## config.mk

```make
export PLATFORM = ihp-sg13g2
export DESIGN_NAME = code_entry_game
export DESIGN_NICKNAME = d
export VERILOG_FILES = /design/src/rtl/code_entry_pkg.sv /design/src/rtl/key_sync_edge.sv /design/src/rtl/code_entry_game.sv
export SDC_FILE = /design/constraint.sdc
export NUM_CORES = 1
export LEC_CHECK = 0
export ABC_AREA = 0
export BUFFER_PORTS_ARGS = -buffer_cell sg13g2_buf_1
export CORE_MARGIN = 30
export CORE_UTILIZATION = 50
export DETAILED_ROUTE_END_ITERATION = 12
export PLACE_DENSITY = 0.8
export SYNTH_ARGS = -nofsm -noshare
export SYNTH_HDL_FRONTEND = slang
export SYNTH_HIERARCHICAL = 1
export SYNTH_SLANG_ARGS = --single-unit
export TNS_END_PERCENT = 10
```

## constraint.sdc

```tcl
create_clock -name clk -period 3.3 [get_ports clk]
set_input_delay 0.66 -clock clk [delete_from_list [all_inputs] [get_ports clk]]
set_output_delay 0.66 -clock clk [all_outputs]
set_load 0.05 [all_outputs]
```

## src/rtl/code_entry_pkg.sv

```systemverilog
// Shared types and width helpers for the code-entry game controller.
//   state_t  : controller states (ENTRY, CHECK, PASS, LOSE)
//   count_w  : bits needed to hold a count of 0..max_val
//   timer_w  : bits needed for a cycle counter running 0..cycles-1
package code_entry_pkg;

    typedef enum logic [1:0] {
        ENTRY = 2'd0,
        CHECK = 2'd1,
        PASS  = 2'd2,
        LOSE  = 2'd3
    } state_t;

    function automatic int count_w(input int max_val);
        return (max_val < 2) ? 1 : $clog2(max_val + 1);
    endfunction

    function automatic int timer_w(input int cycles);
        return (cycles < 3) ? 1 : $clog2(cycles);
    endfunction

endpackage

```

## src/rtl/key_sync_edge.sv

```systemverilog
// Button front end: two-flop synchronizer followed by a rising-edge detector.
// A held button yields a single one-cycle pulse.
//   clk   : system clock
//   reset : synchronous, active-high reset (clears all flops)
//   raw   : asynchronous button level, active-high
//   pulse : one-cycle strobe, high in the second cycle after raw is first sampled high
module key_sync_edge (
    input  logic clk,
    input  logic reset,
    input  logic raw,
    output logic pulse
);

    logic sync1_r;
    logic sync2_r;
    logic prev_r;

    // Synchronizer chain plus one delayed copy for edge detection
    always_ff @(posedge clk) begin
        if (reset) begin
            sync1_r <= 1'b0;
            sync2_r <= 1'b0;
            prev_r  <= 1'b0;
        end else begin
            sync1_r <= raw;
            sync2_r <= sync1_r;
            prev_r  <= sync2_r;
        end
    end

    // High while the synchronized level is new; consumed on the following edge
    assign pulse = sync2_r & ~prev_r;

endmodule

```

## src/rtl/code_entry_game.sv

```systemverilog
// Code-entry game controller feeding the six-digit result display.
// The player enters CODE_LEN digits, one per button press; the entry is
// compared against SECRET. Wrong entries or an idle timeout mid-entry cost a
// try; running out of tries raises lose, a correct entry raises pass. Both
// flags are sticky until reset or clear.
//   clk         : system clock
//   reset       : synchronous, active-high reset, overrides everything
//   clear       : synchronous restart of the game
//   enter_raw   : asynchronous button level, active-high
//   digit       : switch value captured on each press
//   lose        : registered, high in LOSE
//   pass        : registered, high in PASS
//   digit_count : digits captured in the current attempt
//   tries_left  : attempts remaining
module code_entry_game
    import code_entry_pkg::*;
#(
    parameter int CODE_LEN       = 4,
    parameter int DIGIT_W        = 4,
    parameter int MAX_TRIES      = 3,
    parameter int TIMEOUT_CYCLES = 50_000_000,
    parameter logic [CODE_LEN*DIGIT_W-1:0] SECRET = 16'h1234
) (
    input  logic                              clk,
    input  logic                              reset,
    input  logic                              clear,
    input  logic                              enter_raw,
    input  logic [DIGIT_W-1:0]                digit,
    output logic                              lose,
    output logic                              pass,
    output logic [$clog2(CODE_LEN+1)-1:0]     digit_count,
    output logic [$clog2(MAX_TRIES+1)-1:0]    tries_left
);

    localparam int CNT_W = $clog2(CODE_LEN + 1);
    localparam int TRY_W = $clog2(MAX_TRIES + 1);
    localparam int TMR_W = timer_w(TIMEOUT_CYCLES);
    localparam int BUF_W = CODE_LEN * DIGIT_W;

    localparam logic [CNT_W-1:0] LAST_SLOT  = CNT_W'(CODE_LEN - 1);
    localparam logic [TRY_W-1:0] TRIES_INIT = TRY_W'(MAX_TRIES);
    localparam logic [TMR_W-1:0] TMR_LAST   = TMR_W'(TIMEOUT_CYCLES - 1);

    state_t             state_r,  state_n;
    logic [CNT_W-1:0]   count_r,  count_n;
    logic [TRY_W-1:0]   tries_r,  tries_n;
    logic [BUF_W-1:0]   buffer_r, buffer_n;
    logic [TMR_W-1:0]   timer_r,  timer_n;
    logic               tfail_r,  tfail_n;
    logic               lose_r,   lose_n;
    logic               pass_r,   pass_n;
    logic               press_s;

    key_sync_edge u_enter (
        .clk   (clk),
        .reset (reset),
        .raw   (enter_raw),
        .pulse (press_s)
    );

    // Next-state, datapath and output-flag decode
    always_comb begin
        state_n  = state_r;
        count_n  = count_r;
        tries_n  = tries_r;
        buffer_n = buffer_r;
        timer_n  = timer_r;
        tfail_n  = tfail_r;

        if (clear) begin
            // Restart wins over a same-cycle press; that press is dropped
            state_n  = ENTRY;
            count_n  = {CNT_W{1'b0}};
            tries_n  = TRIES_INIT;
            buffer_n = {BUF_W{1'b0}};
            timer_n  = {TMR_W{1'b0}};
            tfail_n  = 1'b0;
        end else begin
            case (state_r)
                ENTRY: begin
                    if (press_s) begin
                        // Slot 0 (first digit entered) is the most significant
                        for (int i = 0; i < CODE_LEN; i++) begin
                            buffer_n[(CODE_LEN-1-i)*DIGIT_W +: DIGIT_W] =
                                (count_r == CNT_W'(i)) ? digit
                                                       : buffer_r[(CODE_LEN-1-i)*DIGIT_W +: DIGIT_W];
                        end
                        count_n = count_r + CNT_W'(1);
                        timer_n = {TMR_W{1'b0}};
                        if (count_r == LAST_SLOT) begin
                            state_n = CHECK;
                        end else begin
                            state_n = ENTRY;
                        end
                    end else if (count_r != {CNT_W{1'b0}}) begin
                        // Idle mid-entry: fail the attempt once the budget is spent
                        if (timer_r == TMR_LAST) begin
                            tfail_n = 1'b1;
                            state_n = CHECK;
                        end else begin
                            timer_n = timer_r + TMR_W'(1);
                        end
                    end else begin
                        // Nothing entered yet: wait indefinitely
                        timer_n = {TMR_W{1'b0}};
                    end
                end
                CHECK: begin
                    if (!tfail_r && (buffer_r == SECRET)) begin
                        state_n = PASS;
                    end else begin
                        tries_n = tries_r - TRY_W'(1);
                        if (tries_r == TRY_W'(1)) begin
                            state_n = LOSE;
                        end else begin
                            state_n  = ENTRY;
                            count_n  = {CNT_W{1'b0}};
                            buffer_n = {BUF_W{1'b0}};
                            timer_n  = {TMR_W{1'b0}};
                            tfail_n  = 1'b0;
                        end
                    end
                end
                PASS: begin
                    state_n = PASS;
                end
                LOSE: begin
                    state_n = LOSE;
                end
                default: begin
                    state_n = ENTRY;
                end
            endcase
        end

        // Flags are registered from the next state so they track the state register
        lose_n = (state_n == LOSE);
        pass_n = (state_n == PASS);
    end

    // State, datapath and output registers
    always_ff @(posedge clk) begin
        if (reset) begin
            state_r  <= ENTRY;
            count_r  <= {CNT_W{1'b0}};
            tries_r  <= TRIES_INIT;
            buffer_r <= {BUF_W{1'b0}};
            timer_r  <= {TMR_W{1'b0}};
            tfail_r  <= 1'b0;
            lose_r   <= 1'b0;
            pass_r   <= 1'b0;
        end else begin
            state_r  <= state_n;
            count_r  <= count_n;
            tries_r  <= tries_n;
            buffer_r <= buffer_n;
            timer_r  <= timer_n;
            tfail_r  <= tfail_n;
            lose_r   <= lose_n;
            pass_r   <= pass_n;
        end
    end

    assign lose        = lose_r;
    assign pass        = pass_r;
    assign digit_count = count_r;
    assign tries_left  = tries_r;

endmodule

```

* Yosys cells after proc, flatten, opt, wreduce, memory -nomap -nowiden
Cells that the tools add are included.
** Operators by class
- Reduce and logical (&&, ||, !) cells :: 15
- Bitwise gates (word level) :: 3
- Multiplexer cells :: 32
- Add/sub/neg operators :: 3
- Equality and inequality tests :: 22
** Operator list (count)
- 26-bit two-way mux :: 5
- 26-bit case mux with 2 select lines :: 1
- 16-bit two-way mux :: 3
- 16-bit case mux with 2 select lines :: 1
- 26-bit by 1-bit adder with 26-bit output, second input constant :: 1
- 26-bit == test, second input constant :: 1
- 2-bit inequality test, second input constant :: 10
- 5-bit AND reduction :: 4
- 16-bit by 13-bit == test with 1-bit output, second input constant :: 1
- 4-bit two-way mux :: 4
- 2-bit two-way mux :: 6
- 3-bit two-way mux :: 3
- 2-bit == test, second input constant :: 4
- 2-bit case mux with 4 select lines :: 1
- 4-bit AND reduction :: 2
- 3-bit by 2-bit == test with 1-bit output, second input constant :: 2
- 1-bit two-way mux :: 6
- 3-bit case mux with 2 select lines :: 1
- 6-bit AND reduction :: 1
- 2-bit by 1-bit == test with 1-bit output, second input constant :: 2
- 4-bit inequality test, second input constant :: 1
- 3-bit by 1-bit adder with 3-bit output, second input constant :: 1
- 3-bit by 1-bit == test with 1-bit output, second input constant :: 1
- 3-bit zero test :: 1
- other kinds (11) :: 12
** Word-level totals
- Input port bits :: 8
- Output and inout port bits :: 7
- Register bits :: 55

* Longest topological paths before layout
Gate-level depths: netlist of the first run.
- Depth in word-level cells :: 7
- Gate-level depth with buffers :: 9
- Depth with buffers taken out :: 6

* Modules after synthesis
The synthesis of the first run kept the hierarchy.
** By module, submodules not included
- code_entry_game :: instances 1, cells each 305, area each 5183.6 sq um
- key_sync_edge :: instances 1, cells each 8, area each 197.8 sq um

* Least setup slack after synthesis of the first run
Ideal clock, no wire load.
- Path kind :: input to register
- From :: input port clear
- To :: register timer_r[3]
- Arrival :: 1.591 ns
- Stages :: 6
- Setup slack :: 1.580 ns
- Cell sequence :: or2_1 buf_2 nor4_1 nand3_1 or3_1 o21ai_1
** Between the ends
- Longest elaborated chain between the ends :: 1
** RTL lines
- from (decl) :: RTL line code_entry_game.sv:26 : input logic clear,
- 2-bit OR reduction (no line)
- to (signal assigned) :: RTL line code_entry_game.sv:148 : timer_r <= {TMR_W{1'b0}};
- to (signal assigned) :: RTL line code_entry_game.sv:157 : timer_r <= timer_n;
- to (decl) :: RTL line code_entry_game.sv:48 : logic [TMR_W-1:0] timer_r, timer_n;
Every way passes these cells.
A chain may end at the register's enable or synchronous reset.

* Worst setup path after layout of the first run
- From :: register count_r[0], in the netlist digit_count[0]
- To :: register timer_r[19]
** Between the ends
- Longest elaborated chain between the ends :: 4
- Elaborated cells between the ends (all ways) :: 6
- Those cells by class :: 1 x eq/ne; 3 x mux; 2 x reduce/logical
** RTL lines
- from (decl) :: RTL line code_entry_game.sv:45 : logic [CNT_W-1:0] count_r, count_n;
- from (signal assigned) :: RTL line code_entry_game.sv:145 : count_r <= {CNT_W{1'b0}};
- from (signal assigned) :: RTL line code_entry_game.sv:154 : count_r <= count_n;
- 3-bit nonzero test * :: RTL line code_entry_game.sv:95 : end else if (count_r != {CNT_W{1'b0}}) begin
- 26-bit two-way mux :: RTL line code_entry_game.sv:95
- 26-bit two-way mux :: RTL line code_entry_game.sv:81 : if (press_s) begin
- 26-bit case mux with 2 select lines :: RTL line code_entry_game.sv:79 : case (state_r)
Mark *: on every way between the ends. The rest lies on a longest branch, timed or not.

==> impl_metrics.py, run 1 <==
metrics = {
    "power": {
        "p_leak_nw": 302,
        "power_density_mw_per_mm2": 194,
        "p_total_w": 0.00116,
        "ir_drop_mv": 1.34,
    },
    "global_route": {
        "grt_util_metal2_pct": 11.6,
        "grt_pass1_vias": 2350,
        "grt_usage_pct": 4.41,
        "grt_pass1_wl_mm": 13.7,
        "antenna_found_initial": 0,
        "gr-usage-metal4_pct": 0,
        "grt_max_degree": 9,
        "use_metal3_pct": 6.60,
        "top_usage_layer": "Metal2",
        "overflow": 0,
    },
    "floorplanning": {
        "dieArea_mm2": 0.0268,
        "die_h_um": 164,
        "nWellTaps": 0,
        "die_w_um": 164,
        "io-pin-count": 15,
        "coreArea_mm2": 0.0105,
        "num_rows": 27,
        "start_util_pct": 51.1,
    },
    "worst_setup_path": {
        "end_kind": "flip-flop",
        "arrival_ns": 2.23,
        "crit_required_ns": 3.41,
        "cp_slowest_cell": "a221oi_1",
        "cpMostUsedCell": "buf_1",
        "cpPeakStageDelay_ns": 0.44,
        "path_cells": "nor3_1 > nor4_2 > nand4_1 > a221oi_1 > nor2_2 > buf_1 > buf_1 > a21oi_2",
        "critPathMaxFanout": 8,
        "crit_path_start_kind": "flip-flop",
        "r2r_slack_ns": 1.18,
        "critical_path_class": "reg2reg",
    },
    "clock_tree": {
        "root_buffer": "buf_4",
        "clk_pin_slew_ns": 0.05,
        "clk_latency_ns": 0.23,
        "cts_setup_buffers": 0,
        "hold_buffers": 0,
        "htree_levels": 3,
        "clockBufferDepth": 2,
        "cts_buffers": 9,
        "cts_sinks": 55,
        "cts_resized": 0,
        "cts_tree": "done",
    },
    "timing": {
        "setup_viol": 0,
        "tightestPinTransition_ns": 0.511,
        "fmax_ghz": 0.472,
        "finalClockSkew_ns": 0.00456,
        "finalCriticalPeriod_ns": 2.12,
        "period_share_pct": 64.2,
        "hold_viol_final": 0,
        "setup-tns-final_ns": 0,
        "rsz0062_at_grt": "no",
        "drv_slew": 0,
        "drv_fanout": 0,
        "slew_headroom_pct": 79.6,
    },
    "cells_and_area": {
        "area_delta_synth_final_pct": 11.3,
        "fin_nets": 400,
        "layout-drive-gt1-share_pct": 8.95,
        "most-common-layout-cells": "55 x dfrbpq_1, 55 x tiehi, 33 x o21ai_1",
        "diodes": 0,
        "fillers": 598,
    },
    "synth": {
        "yosysWarnings": 4,
        "synth.avg_cell_area_um2": 17.2,
        "syn-instance-count": 313,
        "synth_area_mm2": 0.00538,
        "synth_seq_cells": 55,
        "synth.yosys.seq_area_share_pct": 50.1,
        "synth.distinct_cells": 32,
    },
    "drt": {
        "routedWlPerCell_um": 21.5,
        "ant_nets": 0,
        "viasPerCell": 5.85,
        "drt_iter0_drc": 113,
        "drc": 0,
        "dr.pass1.iters": 4,
        "finalWirelength_mm": 8.42,
        "vias": 2286,
    },
    "run": {
        "drv_cap": 0,
    },
    "run_status": {
        "status": "finished clean",
    },
    "worst_hold_path": {
        "hold_path_class": "reg2reg",
    },
    "placement": {
        "port_buffers": 14,
        "gp_congestion": 0.459,
        "hpwl_mm": 6.61,
    },
}
==> critical path: cells and delay by family (launching register included) <==
kind,cells,cell delay [ns]
DFF,1,0.26
buffers and inverters,2,0.40
and+or+nand+nor,4,0.80
AOI/OAI and AO/OA,2,0.53
==> final cells by class <==
| type | instances | area, um^2 | area share, % |
|---|---|---|---|
| flip-flops and latches | 55 | 2690 | 45.0 |
| multi-input cells | 229 | 2480 | 41.4 |
| tie cells | 55 | 399 | 6.67 |
| repair buffers | 28 | 203 | 3.39 |
| clock buffers | 9 | 131 | 2.18 |
| inverters | 14 | 76.2 | 1.27 |
| clock inverters | 1 | 5.44 | 0.0909 |
==> Yosys cell counts <==
library cell / number / share of area (%)
buf_4: 2 / 0.54
nand3b_1: 4 / 0.94
a22oi_1: 3 / 0.60
dfrbpq_1: 55 / 50
and2_1: 28 / 4.7
a21o_1: 3 / 0.71
or3_2: 1 / 0.27
nand2_1: 15 / 2.0
xor2_1: 2 / 0.54
or4_1: 2 / 0.54
nor2_1: 14 / 1.9
a21oi_1: 11 / 1.9
and3_1: 2 / 0.47
nor2b_2: 2 / 0.47
or2_1: 6 / 1.0
nand3_1: 10 / 1.7
nor2_2: 2 / 0.40
nor4_2: 2 / 0.81
nand4_1: 10 / 2.0
or3_1: 19 / 4.5
a221oi_1: 2 / 0.54
o21ai_1: 33 / 5.6
nor3_1: 8 / 1.3
mux2_1: 16 / 5.4
buf_2: 5 / 0.84
tiehi: 2 / 0.27
a21oi_2: 19 / 5.1
inv_1: 14 / 1.4
buf_1: 6 / 0.81
nor2b_1: 6 / 1.0
nand2b_1: 6 / 1.0
nor4_1: 3 / 0.61
==> metrics by stage <==
stage / hold slack, ns / setup slack, ns / utilization [%] / area, um^2 / std cells
floorplan: 0.243 / 1.58 / - / 5770 / 366
global placement: 0.252 / 1.25 / 55.6 / 5850 / 381
detailed placement: 0.254 / 1.16 / 55.6 / 5850 / 381
CTS: 0.268 / 1.16 / 56.8 / 5990 / 391
global route: 0.282 / 0.974 / 56.8 / 5990 / 391
finish: 0.264 / 1.18 / 56.8 / 5990 / 391
==> state kept, by name, indices dropped and copies added, names as in the netlist <==
register         count
digit_count          3
tfail_r              1
tries_left           2
pass                 1
state_r              2
u_enter/sync1_r      1
timer_r             26
u_enter/prev_r       1
u_enter/sync2_r      1
buffer_r            16
lose                 1
==> report_power, final <==
part           switching [W]  internal, W
sequential       0.000000835     0.000897
combinational      0.0000171   0.00000756
clock               0.000135     0.000102
total               0.000153      0.00101
==> logic make-up (layout without fill, tap and decap cells) <==
family / after synthesis / count (layout) / share of synthesized area, %
multiplexers: 16 / 16 / 5.39
XOR/XNOR: 2 / 2 / 0.539
buffers and inverters: 27 / 52 / 3.61
AND/OR/NAND/NOR: 140 / 140 / 25.7
AO/OA/AOI/OAI: 71 / 71 / 14.4
flip-flops: 55 / 55 / 50.1
other: 2 / 55 / 0.270
==> layer usage <==
layer	share of wire (%)	up-vias	routed length, um
Metal1	-	1248	-
Metal2	57	1009	4820
Metal3	42	29	3500
Metal4	1.1	0	96
Metal5	0	-	0
==> final timing paths <==
check / start / end / depth (start not counted)
setup / recovery: digit_count[0]$_SDFFE_PP0P_ / timer_r[19]$_SDFFE_PP0P_ / 8
hold / removal: u_enter/sync1_r$_SDFF_PP0_ / u_enter/sync2_r$_SDFF_PP0_ / 1
setup reg to reg: digit_count[0]$_SDFFE_PP0P_ / timer_r[19]$_SDFFE_PP0P_ / 8
hold reg to reg: u_enter/sync1_r$_SDFF_PP0_ / u_enter/sync2_r$_SDFF_PP0_ / 1
Power figures use the tool's default switching activity.
==> run 2, diff against run 1 <==
PLACE_DENSITY = 0.83   (was 0.8)
clock period = 1.8 ns   (was 3.3 ns; I/O delays follow)
==> run 2 against run 1 <==
Against the previous run:
- clock-buffer cell count unchanged
- wire length up 2.1%
- clock power up 82%
- largest power group unchanged
- highest routed layer is now Metal5
==> impl_metrics.py, run 2 (synthesis results as in run 1) <==
metrics = {
    "run_status": {
        "status": "finished clean",
    },
    "clock_tree": {
        "root_buffer": "buf_4",
        "cts_buffers": 9,
        "htree_levels": 3,
        "clockBufferDepth": 2,
        "cts_setup_buffers": 0,
        "cts_tree": "done",
        "hold_buffers": 0,
        "cts_sinks": 55,
        "cts_resized": 0,
        "clk_pin_slew_ns": 0.05,
        "clk_latency_ns": 0.23,
    },
    "drt": {
        "drt_iter0_drc": 99,
        "dr.pass1.iters": 4,
        "finalWirelength_mm": 8.60,
        "viasPerCell": 5.89,
        "ant_nets": 0,
        "vias": 2360,
        "drc": 0,
        "routedWlPerCell_um": 21.4,
    },
    "worst_setup_path": {
        "arrival_ns": 1.77,
        "critical_path_class": "reg2reg",
        "critPathMaxFanout": 8,
        "critPathTopFamily": "simple AND/OR/NAND/NOR gates",
        "end_kind": "flip-flop",
        "cpPeakStageDelay_ns": 0.28,
        "path_buf_inv": 1,
        "crit_required_ns": 1.90,
        "path_cells": "nand4_1 > nor4_2 > nand4_1 > a221oi_1 > nor2_2 > buf_2 > a21oi_2",
        "cpMostUsedCell": "nand4_1",
        "cp_slowest_cell": "a221oi_1",
        "crit_path_start_kind": "flip-flop",
    },
    "power": {
        "p_int_w": 0.00184,
        "p_leak_nw": 299,
        "netSwitchingFraction_pct": 13.1,
        "comb_power_share_pct": 2.1,
        "pwr-share-seq_pct": 77.5,
        "pwr-share-clk_pct": 20.3,
        "p_total_w": 0.00212,
        "power_density_mw_per_mm2": 350,
        "p_switching_w": 0.000278,
        "ir_drop_mv": 2.52,
    },
    "floorplanning": {
        "io-pin-count": 15,
        "num_rows": 27,
        "dieArea_mm2": 0.0268,
        "die_h_um": 164,
        "start_util_pct": 51.1,
        "die_w_um": 164,
        "coreArea_mm2": 0.0105,
        "nWellTaps": 0,
    },
    "global_route": {
        "antenna_found_initial": 0,
        "grt_usage_pct": 4.48,
        "overflow": 0,
        "grt_max_degree": 9,
        "grt_pass1_vias": 2294,
        "grt_pass1_wl_mm": 13.8,
    },
    "timing": {
        "finalClockSkew_ns": 0.00619,
        "rsz0062_at_grt": "no",
        "drv_fanout": 0,
        "fmax_ghz": 0.598,
        "setup-tns-final_ns": 0,
        "drv_slew": 0,
        "period_share_pct": 92.8,
        "setup_viol": 0,
        "slew_headroom_pct": 86.3,
        "tightestPinTransition_ns": 0.344,
        "hold_viol_final": 0,
        "finalCriticalPeriod_ns": 1.67,
        "hold_slack_ns": 0.268,
    },
    "run": {
        "drv_cap": 0,
    },
    "cells_and_area": {
        "ff_latch_area_mm2": 0.00269,
        "fin_nets": 410,
        "diodes": 0,
        "largest_reg_flops": 26,
        "area_delta_synth_final_pct": 12.7,
        "layout-drive-gt1-share_pct": 9.23,
        "multi_input_area_mm2": 0.00248,
        "fillers": 577,
        "largest-register": "timer_r",
        "most-common-layout-cells": "55 x dfrbpq_1, 55 x tiehi, 36 x buf_1",
    },
    "placement": {
        "gp_congestion": 0.461,
        "port_buffers": 14,
        "hpwl_mm": 6.80,
    },
    "worst_hold_path": {
        "hold_path_class": "reg2reg",
    },
}
run 2: changes by cell type in the layout (fill, tap and decap cells not counted):
cell   change
buf_1      +8
buf_2      +2
run 2: layer usage:
layer   up-vias  wire (um)  track usage (%)
Metal1     1269          -                -
Metal2     1020       4880             12.3
Metal4        4        301                0
Metal5        -         24                0
Metal3       67       3390             6.35
run 2: worst paths after layout:
| path | startpoint | endpoint | slack [ns] | cells past startpoint |
|---|---|---|---|---|
| max reg2reg | timer_r[15]$_SDFFE_PP0P_ | timer_r[8]$_SDFFE_PP0P_ | 0.13 | 7 |
| min reg2reg | u_enter/sync1_r$_SDFF_PP0_ | u_enter/sync2_r$_SDFF_PP0_ | 0.27 | 1 |
| min | u_enter/sync1_r$_SDFF_PP0_ | u_enter/sync2_r$_SDFF_PP0_ | 0.27 | 1 |
| max | timer_r[15]$_SDFFE_PP0P_ | timer_r[8]$_SDFFE_PP0P_ | 0.13 | 7 |
run 2: area by class of cell:
| type | instances | share of cell area, % |
|---|---|---|
| inverter | 14 | 1.26 |
| clock buffer | 9 | 2.15 |
| clock inverter | 1 | 0.0898 |
| multi-input combinational | 229 | 40.9 |
| tie | 55 | 6.58 |
| sequential | 55 | 44.4 |
| timing repair buffer | 38 | 4.61 |
run 2: through the flow:
stage	area, um^2	worst slack (ns)	util, %	std cells
floorplan	5770	0.138	-	366
global placement	5930	0.280	56.3	391
detailed placement	5930	0.156	56.3	391
CTS	6060	0.124	57.6	401
global route	6060	0.0117	57.6	401
finish	6060	0.129	57.6	401
run 2: power groups by stage:
stage	Sequential, W	Clock (W)	Combinational [W]
finish	0.00165	0.000432	0.0000456
global route	0.00164	0.000487	0.0000521
CTS	0.00164	0.000451	0.0000439
detailed placement	0.00167	0	0.0000437
global placement	0.00167	0	0.0000430
floorplan	0.00167	0	0.0000326
==> run 3, diff against run 2 <==
PLACE_DENSITY = 0.72   (was 0.83)
==> run 3 against run 2 <==
Against the previous run:
- core utilization fell by 0.14 points
- sequential share of layout area rose by 0.11 points
- hold slack got worse by 0.0022 ns
- clock power rose by 1%
- register-to-register slack improved by 0.095 ns
- cell area fell by 0.24%
- critical path depth did not move
- total power rose by 0.29%
- cell count fell by 0.75%
- clock-buffer cell count did not move
- combinational power fell by 0.9%
- first-iteration DRC count rose by 34%
==> impl_metrics.py, run 3 (synthesis results as in run 1) <==
metrics = {
    "worst_setup_path": {
        "r2r-start": "timer_r[15]$_SDFFE_PP0P_",
        "r2r-end": "timer_r[25]$_SDFFE_PP0P_",
        "critical_path_class": "reg2reg",
        "end_kind": "flip-flop",
        "path_buf_inv": 1,
        "r2r_slack_ns": 0.22,
        "crit_required_ns": 1.91,
        "cpMostUsedCell": "nand4_1",
        "critPathMaxFanout": 8,
        "reg2regPathDepth": 7,
        "crit_path_start_kind": "flip-flop",
        "cpPeakStageDelay_ns": 0.24,
        "path_cells": "nand4_1 > nor4_2 > nand4_1 > a221oi_1 > nor2_2 > buf_2 > a21oi_1",
        "cp_slowest_cell": "dfrbpq_1",
        "critPathTopFamily": "simple AND/OR/NAND/NOR gates",
        "arrival_ns": 1.69,
    },
    "clock_tree": {
        "cts_tree": "done",
        "root_buffer": "buf_4",
        "cts_resized": 0,
        "cts_sinks": 55,
        "htree_levels": 3,
        "clk_latency_ns": 0.24,
        "clockBufferDepth": 2,
        "cts_buffers": 9,
        "clk_pin_slew_ns": 0.05,
        "hold_buffers": 0,
        "cts_setup_buffers": 0,
    },
    "power": {
        "power_density_mw_per_mm2": 352,
        "p_leak_nw": 294,
        "p_total_w": 0.00213,
        "ir_drop_mv": 3.50,
    },
    "cells_and_area": {
        "largest_reg_flops": 26,
        "layout-drive-gt1-share_pct": 9.55,
        "diodes": 0,
        "largest-register": "timer_r",
        "fin_nets": 407,
        "area_delta_synth_final_pct": 12.4,
        "final_cells": 398,
        "most-common-layout-cells": "55 x dfrbpq_1, 55 x tiehi, 33 x o21ai_1",
    },
    "drt": {
        "routedWlPerCell_um": 21.1,
        "drt_iter0_drc": 133,
        "drt-metal2-wl_mm": 4.53,
        "ant_nets": 0,
        "viasPerCell": 5.96,
        "finalWirelength_mm": 8.38,
        "dr.pass1.iters": 4,
        "drc": 0,
        "top_layer_used": "Metal4",
        "routed-wl-metal4_um": 358,
        "vias": 2371,
        "wl_metal3_mm": 3.50,
    },
    "global_route": {
        "grt_max_degree": 9,
        "grt_usage_pct": 4.49,
        "overflow": 0,
        "grt_pass1_vias": 2401,
        "grt_pass1_wl_mm": 13.7,
        "antenna_found_initial": 0,
    },
    "floorplanning": {
        "start_util_pct": 51.1,
        "nWellTaps": 0,
        "coreArea_mm2": 0.0105,
        "num_rows": 27,
        "io-pin-count": 15,
        "die_w_um": 164,
        "die_h_um": 164,
        "dieArea_mm2": 0.0268,
    },
    "timing": {
        "setup-tns-final_ns": 0,
        "slew_headroom_pct": 87.4,
        "finalClockSkew_ns": 0.00649,
        "period_share_pct": 87.5,
        "finalCriticalPeriod_ns": 1.58,
        "drv_fanout": 0,
        "tightestPinTransition_ns": 0.315,
        "setup_viol": 0,
        "fmax_ghz": 0.635,
        "rsz0062_at_grt": "no",
        "drv_slew": 0,
        "hold_viol_final": 0,
    },
    "worst_hold_path": {
        "min-delay-start": "enter_raw",
        "worstHoldEndpoint": "u_enter/sync1_r$_SDFF_PP0_",
        "hold_path_class": "in2reg",
        "holdPathStages": 2,
    },
    "placement": {
        "gp_congestion": 0.463,
        "port_buffers": 14,
        "place_inst": 388,
        "hpwl_mm": 6.55,
    },
    "run_status": {
        "status": "finished clean",
    },
    "run": {
        "drv_cap": 0,
    },
}
## run 3: cell count changes in the layout (fill, tap and decap cells not counted), sizes merged
cell and delta:
buf -3
## run 3: area by class of cell
cell class,count,area (um^2)
inverter,14,76.2
multi-input combinational,229,2480
clock inverter,1,5.44
tie,55,399
fill,603,4480
clock buffer,9,131
sequential,55,2690
timing repair buffer,35,265
## run 3: metrics by stage
stage          hold slack (ns)  instance area [um^2]  util (%)  setup slack (ns)
6_report                 0.266                  6050      57.4             0.224
3_5_place_dp             0.258                  5910      56.1             0.249
2_1_floorplan            0.243                  5770         -             0.138
3_3_place_gp             0.251                  5910      56.1             0.257
5_1_grt                  0.239                  6050      57.4            0.0896
4_1_cts                  0.248                  6050      57.4             0.229
## run 3: per-layer routing
metal | track usage [%] | up-vias
Metal4 | 0.374 | 0
Metal2 | 11.3 | 1044
Metal5 | 0 | -
Metal1 | - | 1262
Metal3 | 6.83 | 65
## run 3: how the worst max path moves through the flow
stage	from	to	slack, ns	depth (start not counted)
floorplan	digit_count[0]$_SDFFE_PP0P_	timer_r[16]$_SDFFE_PP0P_	0.14	7
CTS	buffer_r[11]$_SDFFE_PP0P_	timer_r[15]$_SDFFE_PP0P_	0.23	9
global placement	buffer_r[11]$_SDFFE_PP0P_	timer_r[17]$_SDFFE_PP0P_	0.26	9
detailed placement	buffer_r[11]$_SDFFE_PP0P_	timer_r[17]$_SDFFE_PP0P_	0.25	9
global route	timer_r[15]$_SDFFE_PP0P_	timer_r[25]$_SDFFE_PP0P_	0.09	7
finish	timer_r[15]$_SDFFE_PP0P_	timer_r[25]$_SDFFE_PP0P_	0.22	7
## run 3: report_power, final
group / switching [W] / internal [W] / total, W
sequential: 0.00000158 / 0.00164 / 0.00165
combinational: 0.0000315 / 0.0000137 / 0.0000452
clock: 0.000252 / 0.000186 / 0.000438
total: 0.000285 / 0.00184 / 0.00213
